`config.mk`:
```
export PLATFORM = asap7
export DESIGN_NAME = amber48_uart_rx
export DESIGN_NICKNAME = d
export VERILOG_FILES = /design/src/rtl/amber48_uart_rx.sv
export SDC_FILE = /design/constraint.sdc
export NUM_CORES = 1
export LEC_CHECK = 0
export BUFFER_PORTS_ARGS = -buffer_cell BUFx3_ASAP7_75t_R
export CORE_AREA = 1 1 12 7.9
export CORNER = TC
export DETAILED_ROUTE_END_ITERATION = 8
export DIE_AREA = 0 0 13 8.9
export GPL_TIMING_DRIVEN = 1
export HOLD_SLACK_MARGIN = 10.0
export PLACE_DENSITY = 0.6
export SLEW_MARGIN = 30
export SYNTH_ARGS = -nofsm -noshare
export SYNTH_HDL_FRONTEND = slang
export SYNTH_SLANG_ARGS = --single-unit
export TNS_END_PERCENT = 5
```
`constraint.sdc`:
```
# times in ps, capacitances in fF
create_clock -name clk_i -period 330 [get_ports clk_i]
set_input_delay 82.5 -clock clk_i [delete_from_list [all_inputs] [get_ports clk_i]]
set_output_delay 82.5 -clock clk_i [all_outputs]
set_load 2 [all_outputs]
```
`src/rtl/amber48_uart_rx.sv`:
```
// 8N1 UART receiver: synchronises rx_i, samples each bit at its centre and hands bytes
// out on a valid/ready interface, flagging framing errors and overruns as one-cycle pulses.
module amber48_uart_rx #(
  parameter int CLOCK_FREQ_HZ = 100_000_000,
  parameter int BAUD_RATE     = 115_200
) (
  input  logic       clk_i,
  input  logic       rst_i,
  input  logic       rx_i,
  output logic [7:0] data_o,
  output logic       valid_o,
  input  logic       ready_i,
  output logic       framing_err_o,
  output logic       overrun_o,
  output logic       busy_o
);

  localparam int CLKS_PER_BIT = CLOCK_FREQ_HZ / BAUD_RATE;
  localparam int CNT_W        = $clog2(CLKS_PER_BIT);
  localparam logic [CNT_W-1:0] CNT_HALF = CNT_W'(CLKS_PER_BIT / 2 - 1);
  localparam logic [CNT_W-1:0] CNT_LAST = CNT_W'(CLKS_PER_BIT - 1);

  generate
    if (CLKS_PER_BIT < 4) begin : g_bad_baud
      $fatal(1, "amber48_uart_rx: CLKS_PER_BIT must be at least 4");
    end
  endgenerate

  typedef enum logic [2:0] {
    S_IDLE,
    S_START,
    S_DATA,
    S_STOP,
    S_WAIT_HI
  } state_e;

  state_e             state_q, state_d;
  logic               sync1_q, sync1_d;
  logic               sync2_q, sync2_d;
  logic [CNT_W-1:0]   clk_cnt_q, clk_cnt_d;
  logic [2:0]         bit_idx_q, bit_idx_d;
  logic [7:0]         shreg_q, shreg_d;
  logic               deliver_q, deliver_d;
  logic [7:0]         data_q, data_d;
  logic               valid_q, valid_d;
  logic               ferr_q, ferr_d;
  logic               ovr_q, ovr_d;
  logic               rx_s;

  assign rx_s = sync2_q;

  always_comb begin
    sync1_d   = rx_i;
    sync2_d   = sync1_q;
    state_d   = state_q;
    clk_cnt_d = clk_cnt_q + 1'b1;
    bit_idx_d = bit_idx_q;
    shreg_d   = shreg_q;
    deliver_d = 1'b0;
    ferr_d    = 1'b0;
    ovr_d     = 1'b0;
    data_d    = data_q;
    valid_d   = valid_q;

    case (state_q)
      S_IDLE: begin
        clk_cnt_d = '0;
        if (!rx_s) state_d = S_START;
      end
      S_START: begin
        // A start bit that is gone by mid-bit is treated as line noise.
        if (clk_cnt_q == CNT_HALF) begin
          clk_cnt_d = '0;
          if (!rx_s) begin
            state_d   = S_DATA;
            bit_idx_d = 3'd0;
          end else begin
            state_d   = S_IDLE;
          end
        end
      end
      S_DATA: begin
        if (clk_cnt_q == CNT_LAST) begin
          clk_cnt_d          = '0;
          shreg_d[bit_idx_q] = rx_s;
          if (bit_idx_q == 3'd7) state_d = S_STOP;
          else                   bit_idx_d = bit_idx_q + 3'd1;
        end
      end
      S_STOP: begin
        if (clk_cnt_q == CNT_LAST) begin
          clk_cnt_d = '0;
          if (rx_s) begin
            deliver_d = 1'b1;
            state_d   = S_IDLE;
          end else begin
            ferr_d    = 1'b1;
            state_d   = S_WAIT_HI;
          end
        end
      end
      S_WAIT_HI: begin
        // Hold off until the line returns high so a break cannot restart a frame.
        clk_cnt_d = '0;
        if (rx_s) state_d = S_IDLE;
      end
      default: begin
        clk_cnt_d = '0;
        state_d   = S_IDLE;
      end
    endcase

    if (valid_q && ready_i) valid_d = 1'b0;

    // A byte accepted in the same cycle frees the holding register for the new one.
    if (deliver_q) begin
      if (!valid_q || ready_i) begin
        data_d  = shreg_q;
        valid_d = 1'b1;
      end else begin
        ovr_d   = 1'b1;
      end
    end
  end

  always_ff @(posedge clk_i) begin
    if (rst_i) begin
      sync1_q   <= 1'b1;
      sync2_q   <= 1'b1;
      state_q   <= S_IDLE;
      clk_cnt_q <= '0;
      bit_idx_q <= 3'd0;
      shreg_q   <= 8'h00;
      deliver_q <= 1'b0;
      data_q    <= 8'h00;
      valid_q   <= 1'b0;
      ferr_q    <= 1'b0;
      ovr_q     <= 1'b0;
    end else begin
      sync1_q   <= sync1_d;
      sync2_q   <= sync2_d;
      state_q   <= state_d;
      clk_cnt_q <= clk_cnt_d;
      bit_idx_q <= bit_idx_d;
      shreg_q   <= shreg_d;
      deliver_q <= deliver_d;
      data_q    <= data_d;
      valid_q   <= valid_d;
      ferr_q    <= ferr_d;
      ovr_q     <= ovr_d;
    end
  end

  assign data_o        = data_q;
  assign valid_o       = valid_q;
  assign framing_err_o = ferr_q;
  assign overrun_o     = ovr_q;
  assign busy_o        = (state_q != S_IDLE);

endmodule

```
==> summary.md, run 1 <==
| Metric | Value |
|---|---|
| H-tree level count | 2 |
| RePlAce Congestion | about 0.50 |
| Setup Total Neg Slack | 0 ps |
| Worst Hold Class | input pin to flip-flop |
| Data arrival, critical path | 331 ps |
| Worst-path maximum fanout | 8 |
| Skew-Pair Late Insertion Delay | about 56 ps |
| PortBufs | 15 |
| Grt ovf | 0 |
| Max Clock Skew | 3.45 ps |
| Synth cell types | 29 |
| Syn avg cell area | 0.127 um2 |
| Async S/R FF share, synth | 0% |
| DIE AREA | 116 um2 |
| Min-Delay Path Depth | 2 |
| Slew headroom | roughly 64% |
| Clock period minus worst slack | about 290 ps |
| Hold-fix buffers, CTS | 0 |
| Total setup buffers inserted after CTS | 0 |
| Crit path kind | flip-flop to flip-flop |
| DR WL M4 | between 30 and 40 um |
| DIE HEIGHT | just under 9 um |
| Row Count | 25 |
| Worst setup SP type | flip-flop |
| Pin count of the biggest net entering global routing | 23 |
| FF-to-FF path depth | 5 |
| Worst Tran Pin Value | around 110 ps |
| Post-Route WL | ~430 um |
| DRC viols | 0 |
| Die width | about 13 um |
| Core Box Area | 74.0 um2 |
| M2 WL | 217 um |
| Routed wl M3 | approximately 170 um |
| TritonCTS clock tree | done |
| Syn Inst Count | 211 |
| Total Routing Usage GR | between 4 and 5% |
| Pwr/cell area | 7610 nW/um2 |
| Seq/Total Area, Yosys | around two fifths |
| Hold Fails Final Rpt | 0 |
| DP Wirelength | ~310 um |
| CTS buffer count | 5 |
| Vias in the first global route | roughly 1600 |
| Max frequency | 3490 MHz |
| Post-CTS sizing | 0 |
| Syn nets | about 220 |
| Synth Cell Area | 26.8 um2 |
| Maxcap violations | 0 |
| Clock buffer depth | 2 |
| VDD IR-drop max | roughly 2700 uV |
| Initial drt markers | 43 |
| Net total in the final layout | 228 |
| CTS clk-pin slew, worst paths | about 22 ps |
| Slew Viols, Final | 0 |
| CTS Sinks | 38 |
| Hold_ws | between 40 and 50 ps |
| Synth warn | 1 |
| First-pass GRT wire length | 716 um |
| Initial Util | between 30% and 40% |
| Routed WL per cell | about 1.6 um |
| CP Capture Type | flip-flop |
| Number of vias per cell | 6.55 |
| Critical Path RT | roughly 370 ps |
| Clock Tree Root | BUFx4 |
| Share of layout cells above drive strength 1 | between 30% and 40% |
| Setup Viol. Count Final | 0 |
| Primary FF master, synth | DFFHQNx1 |
| DRT Pass-1 Iters | 5 |
| Via count | between 1500 and 2000 |
| DP Area | around 29 um2 |
| Ports | 16 |
| Area delta synth->final | 9.95% |
| Yosys reg bits | 38 |
| Status | completed |
| Period utilization | 86.9% |
| RSZ-0062 raised after global routing | false |
| Ant diodes | 0 |
| Post-route ant nets | 0 |
| Leak | 28.5 nW |
| Fin area | between 20 and 30 um2 |
## final timing paths
path | slack (ps) | start | to
worst max-delay path | 43 | clk_cnt_q[3] | shreg_q[4]
worst min-delay path | 46 | rx_i | sync1_q
worst max register to register | 43 | clk_cnt_q[3] | shreg_q[4]
worst min register to register | 46 | sync1_q | rx_s
## Yosys cell counts, types with 4 or more instances
| library cell | number | area share, % |
|---|---|---|
| DFFHQNx1 | 38 | 41 |
| INVx1 | 32 | 5.2 |
| NAND2x1 | 19 | 6.2 |
| OA211x2 | 15 | 6.5 |
| OR3x1 | 14 | 4.6 |
| OAI21x1 | 11 | 4.8 |
| AND3x1 | 10 | 3.3 |
| OR2x2 | 8 | 2.6 |
| OR4x1 | 8 | 3.0 |
| BUFx2 | 7 | 1.9 |
| AND2x2 | 6 | 2.0 |
| AND3x2 | 6 | 2.3 |
| AND4x1 | 6 | 2.3 |
| NOR2x1 | 6 | 2.0 |
| OA21x2 | 4 | 1.5 |
## through the flow
stage	power (mW)	worst slack, ps	instances	util [%]
3_5_place_dp	0.152	41.5	267	38.9
4_1_cts	0.226	44.0	274	39.8
5_1_grt	0.231	36.6	274	39.8
3_3_place_gp	0.152	46.0	267	38.9
2_1_floorplan	0.150	61.1	211	-
6_report	0.224	43.4	274	39.8
## kinds of logic after synthesis
logic type      share of synthesized area (%)
simple gates                             31.0
buf+inv                                  8.86
compound gates                           16.9
flops                                    41.3
xor+xnor                                 1.85
## worst max-delay path: stages (launching register included)
cell	delay, ps
DFFHQNx1	70
NAND2x1	16
OR5x1	66
OR4x1	69
OAI21x1	22
AND3x2	30
## final cells by class
class                           count  area [um2]
Timing Repair Buffer               17        1.49
Sequential cell                    38        11.1
Clock inverter                      1      0.0729
Multi-Input combinational cell    130        13.4
Inverter                           32        1.40
Clock buffer                        6       0.627
Tap cell                           50        1.46
Fill cell                         355        44.5
## per-layer routing
| layer | vias to the layer above | share of wire [%] | track usage [%] |
|---|---|---|---|
| M1 | 742 | - | - |
| M2 | 955 | 50 | 13.2 |
| M3 | 86 | 38 | 7.20 |
| M4 | 13 | 8.8 | 1.96 |
| M5 | 0 | 1.9 | 1.52 |
| M6 | 0 | 0 | 0 |
| M7 | - | 0 | 0 |
## where the power goes
part / switching (mW) / leakage (nW) / internal (mW)
sequential: 0.000750 / 8.31 / 0.136
clock: 0.0436 / 0.810 / 0.0343
combinational: 0.00562 / 19.4 / 0.00398
## flip-flops by register name (all words and copies together) (netlist names)
register,count
bit_idx_q,3
clk_cnt_q,10
data_o,8
deliver_q,1
framing_err_o,1
overrun_o,1
rx_s,1
shreg_q,8
state_q,3
sync1_q,1
valid_o,1
## cells in the final DEF, fill, tap and decap left out
| master | Yosys | final |
|---|---|---|
| DFFHQNx1 | 38 | 38 |
| INVx1 | 32 | 32 |
| NAND2x1 | 19 | 19 |
| BUFx3 | 2 | 17 |
| OA211x2 | 15 | 15 |
| OR3x1 | 14 | 14 |
| OAI21x1 | 11 | 11 |
| AND3x1 | 10 | 10 |
| OR2x2 | 8 | 8 |
| OR4x1 | 8 | 8 |
| AND2x2 | 6 | 6 |
| NOR2x1 | 6 | 6 |
| AND4x1 | 6 | 6 |
| AND3x2 | 6 | 6 |
| BUFx4 | 0 | 5 |
| OA21x2 | 4 | 4 |
| AO21x1 | 3 | 3 |
| OR5x1 | 2 | 2 |
| XOR2x2 | 2 | 2 |
| AND5x1 | 2 | 2 |
| AO31x2 | 1 | 1 |
| OAI22x1 | 1 | 1 |
| AOI21x1 | 1 | 1 |
| AO32x1 | 1 | 1 |
| NOR3x1 | 1 | 1 |
| OA31x2 | 1 | 1 |
| XNOR2x1 | 1 | 1 |
| AND2x4 | 1 | 1 |
| BUFx4f | 0 | 1 |
| INVx3 | 0 | 1 |
Note: power is estimated with default switching activity, not from simulation.
==> run 2, diff against run 1 <==
==> constraint.sdc (replaced) <==
# times in ps, capacitances in fF
create_clock -name clk_i -period 355 [get_ports clk_i]
set_input_delay 88.75 -clock clk_i [delete_from_list [all_inputs] [get_ports clk_i]]
set_output_delay 88.75 -clock clk_i [all_outputs]
set_load 2 [all_outputs]
==> run 2 against run 1 <==
Net effect: clock power down 5.6%; combinational power down 7.4%; critical path depth unchanged; global-route usage about the same; via count down 0.78%; maximum frequency down 0.55%; flip-flop and latch count unchanged; first-iteration DRC count up 56%; critical path type unchanged; critical endpoint is now shreg_q[2]; largest power group unchanged; highest routed layer unchanged.
==> summary.md, run 2 (synthesis results as in run 1) <==
| Metric | Value |
|---|---|
| Placed Cells | 267 (unchanged) |
| Number of vias per cell | 6.48 (was 6.55) |
| Period utilization | 81.2% (was 86.9%) |
| Post-Layout Cell Count | 275 (was 274) |
| Critical Path RT | 399 ps (was 374 ps) |
| Worst-path maximum fanout | 8 (unchanged) |
| Worst Tran Pin Value | 116 ps (was 114 ps) |
| Routed WL per cell | 1.56 um (was 1.57 um) |
| Share of layout cells above drive strength 1 | 30.7% (was 30.4%) |
| Most frequent cells in the layout | DFFHQNx1, INVx1, NAND2x1 (unchanged) |
| FF/Latch Area | 11.1 um2 (unchanged) |
| CP Capture Type | flip-flop (unchanged) |
| Die width | 13 um (unchanged) |
| Total Routing Usage GR | 4.80% (was 4.85%) |
| Post-CTS sizing | 0 (unchanged) |
| Crit path kind | flip-flop to flip-flop (unchanged) |
| Slowest CP cell | OR4x1 (was DFFHQNx1) |
| Biggest register | clk_cnt_q (unchanged) |
| Largest stage delay on the critical path | 71 ps (was 70 ps) |
| First-pass GRT wire length | 698 um (was 716 um) |
| Initial Util | 36.2% (unchanged) |
| CP Cell Sequence | NAND2x1 > OR5x1 > OR4x1 > OAI21x1 > AND3x2 (unchanged) |
| PortBufs | 15 (unchanged) |
| DIE HEIGHT | 8.90 um (unchanged) |
| Total Power | 210 uW (was 224 uW) |
| Core Box Area | 74.0 um2 (unchanged) |
| Data arrival, critical path | 332 ps (was 331 ps) |
| DIE AREA | 116 um2 (unchanged) |
| Hold-fix buffers, CTS | 0 (unchanged) |
| RePlAce Congestion | 0.501 (was 0.496) |
| Filler cells | 327 (was 355) |
| Busiest grt layer | M2 (unchanged) |
| Clock Tree Root | BUFx4 (unchanged) |
| Slew headroom | 63.6% (was 64.5%) |
| Setup Total Neg Slack | 0 ps (unchanged) |
| Setup Viol. Count Final | 0 (unchanged) |
| CTS clk-pin slew, worst paths | 23 ps (was 22 ps) |
| Commonest non-fill, non-tap cell in the layout | DFFHQNx1 (unchanged) |
| Vias in the first global route | 1565 (was 1573) |
| Final core utilization | 39.9% (was 39.8%) |
| Initial drt markers | 67 (was 43) |
| Net total in the final layout | 228 (unchanged) |
| Post-route ant nets | 0 (unchanged) |
| Row Count | 25 (unchanged) |
| Hold Fails Final Rpt | 0 (unchanged) |
| Clock period minus worst slack | 288 ps (was 287 ps) |
| Global routing M3 resource utilization | 7.06% (was 7.20%) |
| CTS buffer count | 5 (unchanged) |
| Fin area | 29.5 um2 (about the same) |
| Post-Route WL | 428 um (was 430 um) |
| VDD IR-drop max | 2500 uV (was 2660 uV) |
| Area delta synth->final | 10.1% (was 9.95%) |
| DRC viols | 0 (unchanged) |
| Grt ovf | 0 (unchanged) |
| DRT Pass-1 Iters | 3 (was 5) |
| Pwr/cell area | 7100 nW/um2 (was 7610 nW/um2) |
| Maxcap violations | 0 (unchanged) |
| Worst setup SP type | flip-flop (unchanged) |
| Total setup buffers inserted after CTS | 0 (unchanged) |
| Slew Viols, Final | 0 (unchanged) |
| Max Clock Skew | 3.62 ps (was 3.45 ps) |
| Worst Hold Class | flip-flop to flip-flop (was input pin to flip-flop) |
| Max frequency | 3470 MHz (was 3490 MHz) |
| Ant diodes | 0 (unchanged) |
| Routing usage on M2 | 13.2% (about the same) |
| Pin count of the biggest net entering global routing | 23 (unchanged) |
| DP Wirelength | 313 um (was 312 um) |
| CTS Sinks | 38 (unchanged) |
| Skew-Pair Late Insertion Delay | 56 ps (about the same) |
| RSZ-0062 raised after global routing | false (unchanged) |
| DP Area | 28.8 um2 (unchanged) |
| Status | completed (unchanged) |
| Ports | 16 (unchanged) |
| Multi-input logic area | 13.4 um2 (unchanged) |
| TritonCTS clock tree | done (unchanged) |
| Clock buffer depth | 2 (unchanged) |
| Max FFs per register | 10 (unchanged) |
| Leak | 28.5 nW (unchanged) |
| Via count | 1782 (was 1796) |
| H-tree level count | 2 (unchanged) |
| GR Util M4 | 1.89% (was 1.96%) |
run 2: cell types whose count changed in the layout (fill, tap and decap cells not counted), sizes merged:
cell	previous run	this run
BUF	23	24
run 2: path summary, 6_finish.rpt:
check / startpoint / end / slack [ps] / cells past startpoint
worst max-delay path: clk_cnt_q[2] / shreg_q[2] / 67 / 5
worst max register to register: clk_cnt_q[2] / shreg_q[2] / 67 / 5
worst min register to register: sync1_q / rx_s / 46 / 1
worst min-delay path: sync1_q / rx_s / 46 / 1
run 2: metrics by stage:
step           hold WS [ps]  setup WS (ps)
4_1_cts                45.9           69.4
2_1_floorplan          45.7           86.1
6_report               45.8           66.8
5_1_grt                46.8           61.5
3_5_place_dp           46.1           66.4
3_3_place_gp           45.8           70.6
run 2: final cells by class:
class / instances / share of cell area, %
sequential: 38 / 37.5
timing repair buffer: 17 / 5.04
inverter: 32 / 4.74
clock inverter: 1 / 0.247
multi-input combinational: 130 / 45.3
tap: 50 / 4.94
clock buffer: 7 / 2.22
run 2: critical path: cells and delay by family, from the launching register on:
family | cells | cell delay (ps)
flip-flops | 1 | 71
AO/OA/AOI/OAI | 1 | 20
AND/OR/NAND/NOR | 4 | 184
run 2: metal layers:
| metal | vias to the layer above | wire length (um) |
|---|---|---|
| M7 | - | 0 |
| M6 | 0 | 0 |
| M5 | 0 | 9 |
| M4 | 13 | 37 |
| M3 | 83 | 163 |
| M2 | 944 | 218 |
| M1 | 742 | - |
run 2: report_power, final:
part	leakage, nW	internal (mW)	switching [mW]	total, mW
Clock	0.810	0.0322	0.0413	0.0735
Combinational	19.4	0.00370	0.00520	0.00892
Sequential	8.31	0.127	0.000691	0.127
Total	28.5	0.162	0.0472	0.210
==> run 3, diff against run 2 <==
--- a/config.mk
+++ b/config.mk
@@ -5,11 +5,12 @@
 export SDC_FILE = /design/constraint.sdc
 export NUM_CORES = 1
 export LEC_CHECK = 0
+export ABC_AREA = 1
 export BUFFER_PORTS_ARGS = -buffer_cell BUFx3_ASAP7_75t_R
-export CORE_AREA = 1 1 12 7.9
+export CORE_AREA = 1 1 12.8 8.3
 export CORNER = TC
 export DETAILED_ROUTE_END_ITERATION = 8
-export DIE_AREA = 0 0 13 8.9
+export DIE_AREA = 0 0 13.8 9.3
 export GPL_TIMING_DRIVEN = 1
 export HOLD_SLACK_MARGIN = 10.0
 export PLACE_DENSITY = 0.6
==> constraint.sdc (replaced) <==
# times in ps, capacitances in fF
create_clock -name clk_i -period 270 [get_ports clk_i]
set_input_delay 67.5 -clock clk_i [delete_from_list [all_inputs] [get_ports clk_i]]
set_output_delay 67.5 -clock clk_i [all_outputs]
set_load 2 [all_outputs]
==> run 3 against run 2 <==
Net effect: power is 130% higher; non-clock buffer count is 9 higher; flip-flop and latch count stayed put; hold slack worse by 18 ps; first-iteration DRC count is 66% lower; sequential share of layout area is 6.0 points lower; utilization is 2.6 points higher; via count is 4.1% higher; combinational power grew to 22 times the previous value; synthesized cell count is 9.5% higher; global-route usage is 0.074 points lower; clock power is 37% higher; critical endpoint is now busy_o; largest cell class unchanged.
==> summary.md, run 3 <==
| Metric | Value |
|---|---|
| Status | completed (unchanged) |
| Synth warn | 1 (unchanged) |
| Post-route ant nets | 0 (unchanged) |
| Worst Hold Class | input pin to flip-flop (was flip-flop to flip-flop) |
| Critical Path Most Common Cell | BUFx3 |
| H-tree level count | 2 (unchanged) |
| Final core utilization | 42.5% (was 39.9%) |
| DP Area | 34.2 um2 (was 28.8 um2) |
| Ant diodes | 0 (unchanged) |
| Most frequent cells in the layout | DFFHQNx1, INVx1, BUFx3 (was DFFHQNx1, INVx1, NAND2x1) |
| Complex-gate fraction of the synthesized area | 14.2% (was 16.9%) |
| Commonest non-fill, non-tap cell in the layout | DFFHQNx1 (unchanged) |
| Post-Route WL | 462 um (was 428 um) |
| Area delta synth->final | 13.9% (was 10.1%) |
| Critical Path RT | 203 ps (was 399 ps) |
| XOR/XNOR share of the synthesized area | 2.08% (was 1.85%) |
| Post-synthesis adder-cell area fraction | 0% (unchanged) |
| Syn Inst Count | 231 (was 211) |
| CTS Sinks | 38 (unchanged) |
| Core Box Area | 82.6 um2 (was 74.0 um2) |
| CP Buf/Inv Count | 3 (was 0) |
| Async S/R FF share, synth | 0% (unchanged) |
| VDD IR-drop max | 4300 uV (was 2500 uV) |
| Total Power | 485 uW (was 210 uW) |
| TritonCTS clock tree | done (unchanged) |
| Period utilization | a little over nine tenths |
| Crit-path leading delay family | flip-flops (was simple AND/OR/NAND/NOR gates) |
| Slew headroom | 65.9% (was 63.6%) |
| Synth Cell Area | 30.8 um2 (was 26.8 um2) |
| Maxcap violations | 0 (unchanged) |
| Largest stage delay on the critical path | 57 ps (was 71 ps) |
| CP Capture Type | output port (was flip-flop) |
| Number of vias per cell | 5.93 (was 6.48) |
| DIE HEIGHT | 9.30 um (was 8.90 um) |
| Hold Fails Final Rpt | 0 (unchanged) |
| DP Wirelength | 371 um (was 313 um) |
| Data arrival, critical path | 193 ps (was 332 ps) |
| Ports | 16 (unchanged) |
| Syn nets | 235 (was 215) |
| Synth area leaders | DFFHQNx1, NAND3x1, NOR2x2 (was DFFHQNx1, OA211x2, NAND2x1) |
| Post-Layout Cell Count | 313 (was 275) |
| Pin count of the biggest net entering global routing | 24 (was 23) |
| Clock Tree Root | BUFx4 (unchanged) |
| Via count | 1855 (was 1782) |
| Row Count | 26 (was 25) |
| Yosys top cell area share | 35.9% (was 41.3%) |
| Worst setup margin | 9.95 ps (was 66.8 ps) |
| RSZ-0062 raised after global routing | false (unchanged) |
| Die width | 13.8 um (was 13 um) |
| Crit path kind | flip-flop to output port (was flip-flop to flip-flop) |
| Net total in the final layout | 264 (was 228) |
| Biggest register | clk_cnt_q (unchanged) |
| Clock buffer depth | 2 (unchanged) |
| Synth cell count leaders | DFFHQNx1, INVx1, NAND2x1, NOR2x1, OAI21x1 (was DFFHQNx1, INVx1, NAND2x1) |
| CTS buffer count | 5 (unchanged) |
| Seq/Total Area, Yosys | 35.9% (was 41.3%) |
| Worst setup SP type | flip-flop (unchanged) |
| PortBufs | 15 (unchanged) |
| RePlAce Congestion | 0.514 (was 0.501) |
| Max FFs per register | 10 (unchanged) |
| First-pass GRT wire length | 770 um (was 698 um) |
| Routed WL per cell | 1.48 um (was 1.56 um) |
| Worst-path maximum fanout | 2 (was 8) |
| Clock period minus worst slack | about 260 ps |
| Yosys top cell by area | DFFHQNx1 (unchanged) |
| Setup Viol. Count Final | 0 (unchanged) |
| CP Cell Sequence | BUFx3 > INVx1 > OR3x1 > BUFx3 (was NAND2x1 > OR5x1 > OR4x1 > OAI21x1 > AND3x2) |
| Initial drt markers | 23 (was 67) |
| Pwr/cell area | 13800 nW/um2 (was 7100 nW/um2) |
| Cell with the most instances after synthesis | DFFHQNx1 (unchanged) |
| Leak | 31.4 nW (was 28.5 nW) |
| Min-Delay Path Depth | 2 (was 1) |
| DIE AREA | 128 um2 (was 116 um2) |
| Worst Tran Pin Value | 109 ps (was 116 ps) |
| Grt ovf | 0 (unchanged) |
| Hold_ws | 28.3 ps (was 45.8 ps) |
| Syn avg cell area | 0.133 um2 (was 0.127 um2) |
| Max frequency | around 3800 MHz |
| Initial Util | 37.3% (was 36.2%) |
| Synth cell types | 26 (was 29) |
| Post-CTS sizing | 0 (unchanged) |
| Slowest CP cell | DFFHQNx1 (was OR4x1) |
| CTS clk-pin slew, worst paths | 23 ps (about the same) |
| DRT Pass-1 Iters | 3 (unchanged) |
| DP Worst Slack | 19.2 ps (was 66.4 ps) |
| Vias in the first global route | 1736 (was 1565) |
| Max Clock Skew | 4.01 ps (was 3.62 ps) |
| Simple-gate area share of the yosys netlist | 41.8% (was 31.0%) |
| Share of layout cells above drive strength 1 | 34.9% (was 30.7%) |
| Fin area | 35.1 um2 (was 29.5 um2) |
| Skew-Pair Late Insertion Delay | 56 ps (about the same) |
| Total Routing Usage GR | 4.73% (was 4.80%) |
| Slew Viols, Final | 0 (unchanged) |
| Placed Cells | 303 (was 267) |
| Largest family of logic cells by synthesized area | simple AND/OR/NAND/NOR gates (unchanged) |
| Worst path depth | 4 (was 5) |
| Yosys reg bits | 38 (unchanged) |
| FF-to-FF path depth | 7 (was 5) |
| DRC viols | 0 (unchanged) |
| Primary FF master, synth | DFFHQNx1 (unchanged) |
| Setup Total Neg Slack | 0 ps (unchanged) |
[run 3: routing by layer]
layer  part of all wire (%)  routed length (um)  global-route usage, %
M2                       52                 242                   12.6
M3                       38                 176                   6.97
M4                      5.8                  27                   1.89
M5                      3.2                  15                   1.87
M6                        0                   0                      0
M7                        0                   0                      0
[run 3: final timing paths]
check,slack [ps],end,start
max,10,busy_o,state_q[1]
min reg2reg,46,rx_s,sync1_q
min,28,bit_idx_q[0],rst_i
max reg2reg,22,clk_cnt_q[8],clk_cnt_q[2]
[run 3: layout make-up]
cell class,instances,area [um2]
clock buffer,6,0.627
fill,429,47.5
multi-input combinational,155,17.9
sequential,38,11.1
clock inverter,2,0.146
inverter,34,1.55
timing repair buffer,26,2.27
tap,52,1.52
[run 3: report_power, final]
part	internal, mW	total (mW)	switching, mW
clock	0.0433	0.101	0.0574
sequential	0.179	0.185	0.00523
combinational	0.0766	0.200	0.123
[run 3: logic make-up (layout without fill, tap and decap cells)]
logic type,Yosys count,in the layout
compound gates,38,38
xor+xnor,4,4
buf+inv,38,68
flops,38,38
simple gates,113,113
[run 3: worst reg2reg max path: stages (launching register included)]
cell	delay, ps
DFFHQNx1	73
NAND2x2	25
NOR2x1	21
NAND2x1	21
OAI21x1	25
NAND2x2	27
NAND2x2	24
AOI211x1	19
[run 3: what timing repair did]
action | CTS | global route
hold buffers | 0 | 0
hold endpoints to repair | 0 | 0
endpoints found under the setup margin | 1 | 1
setup buffers | 1 | 1
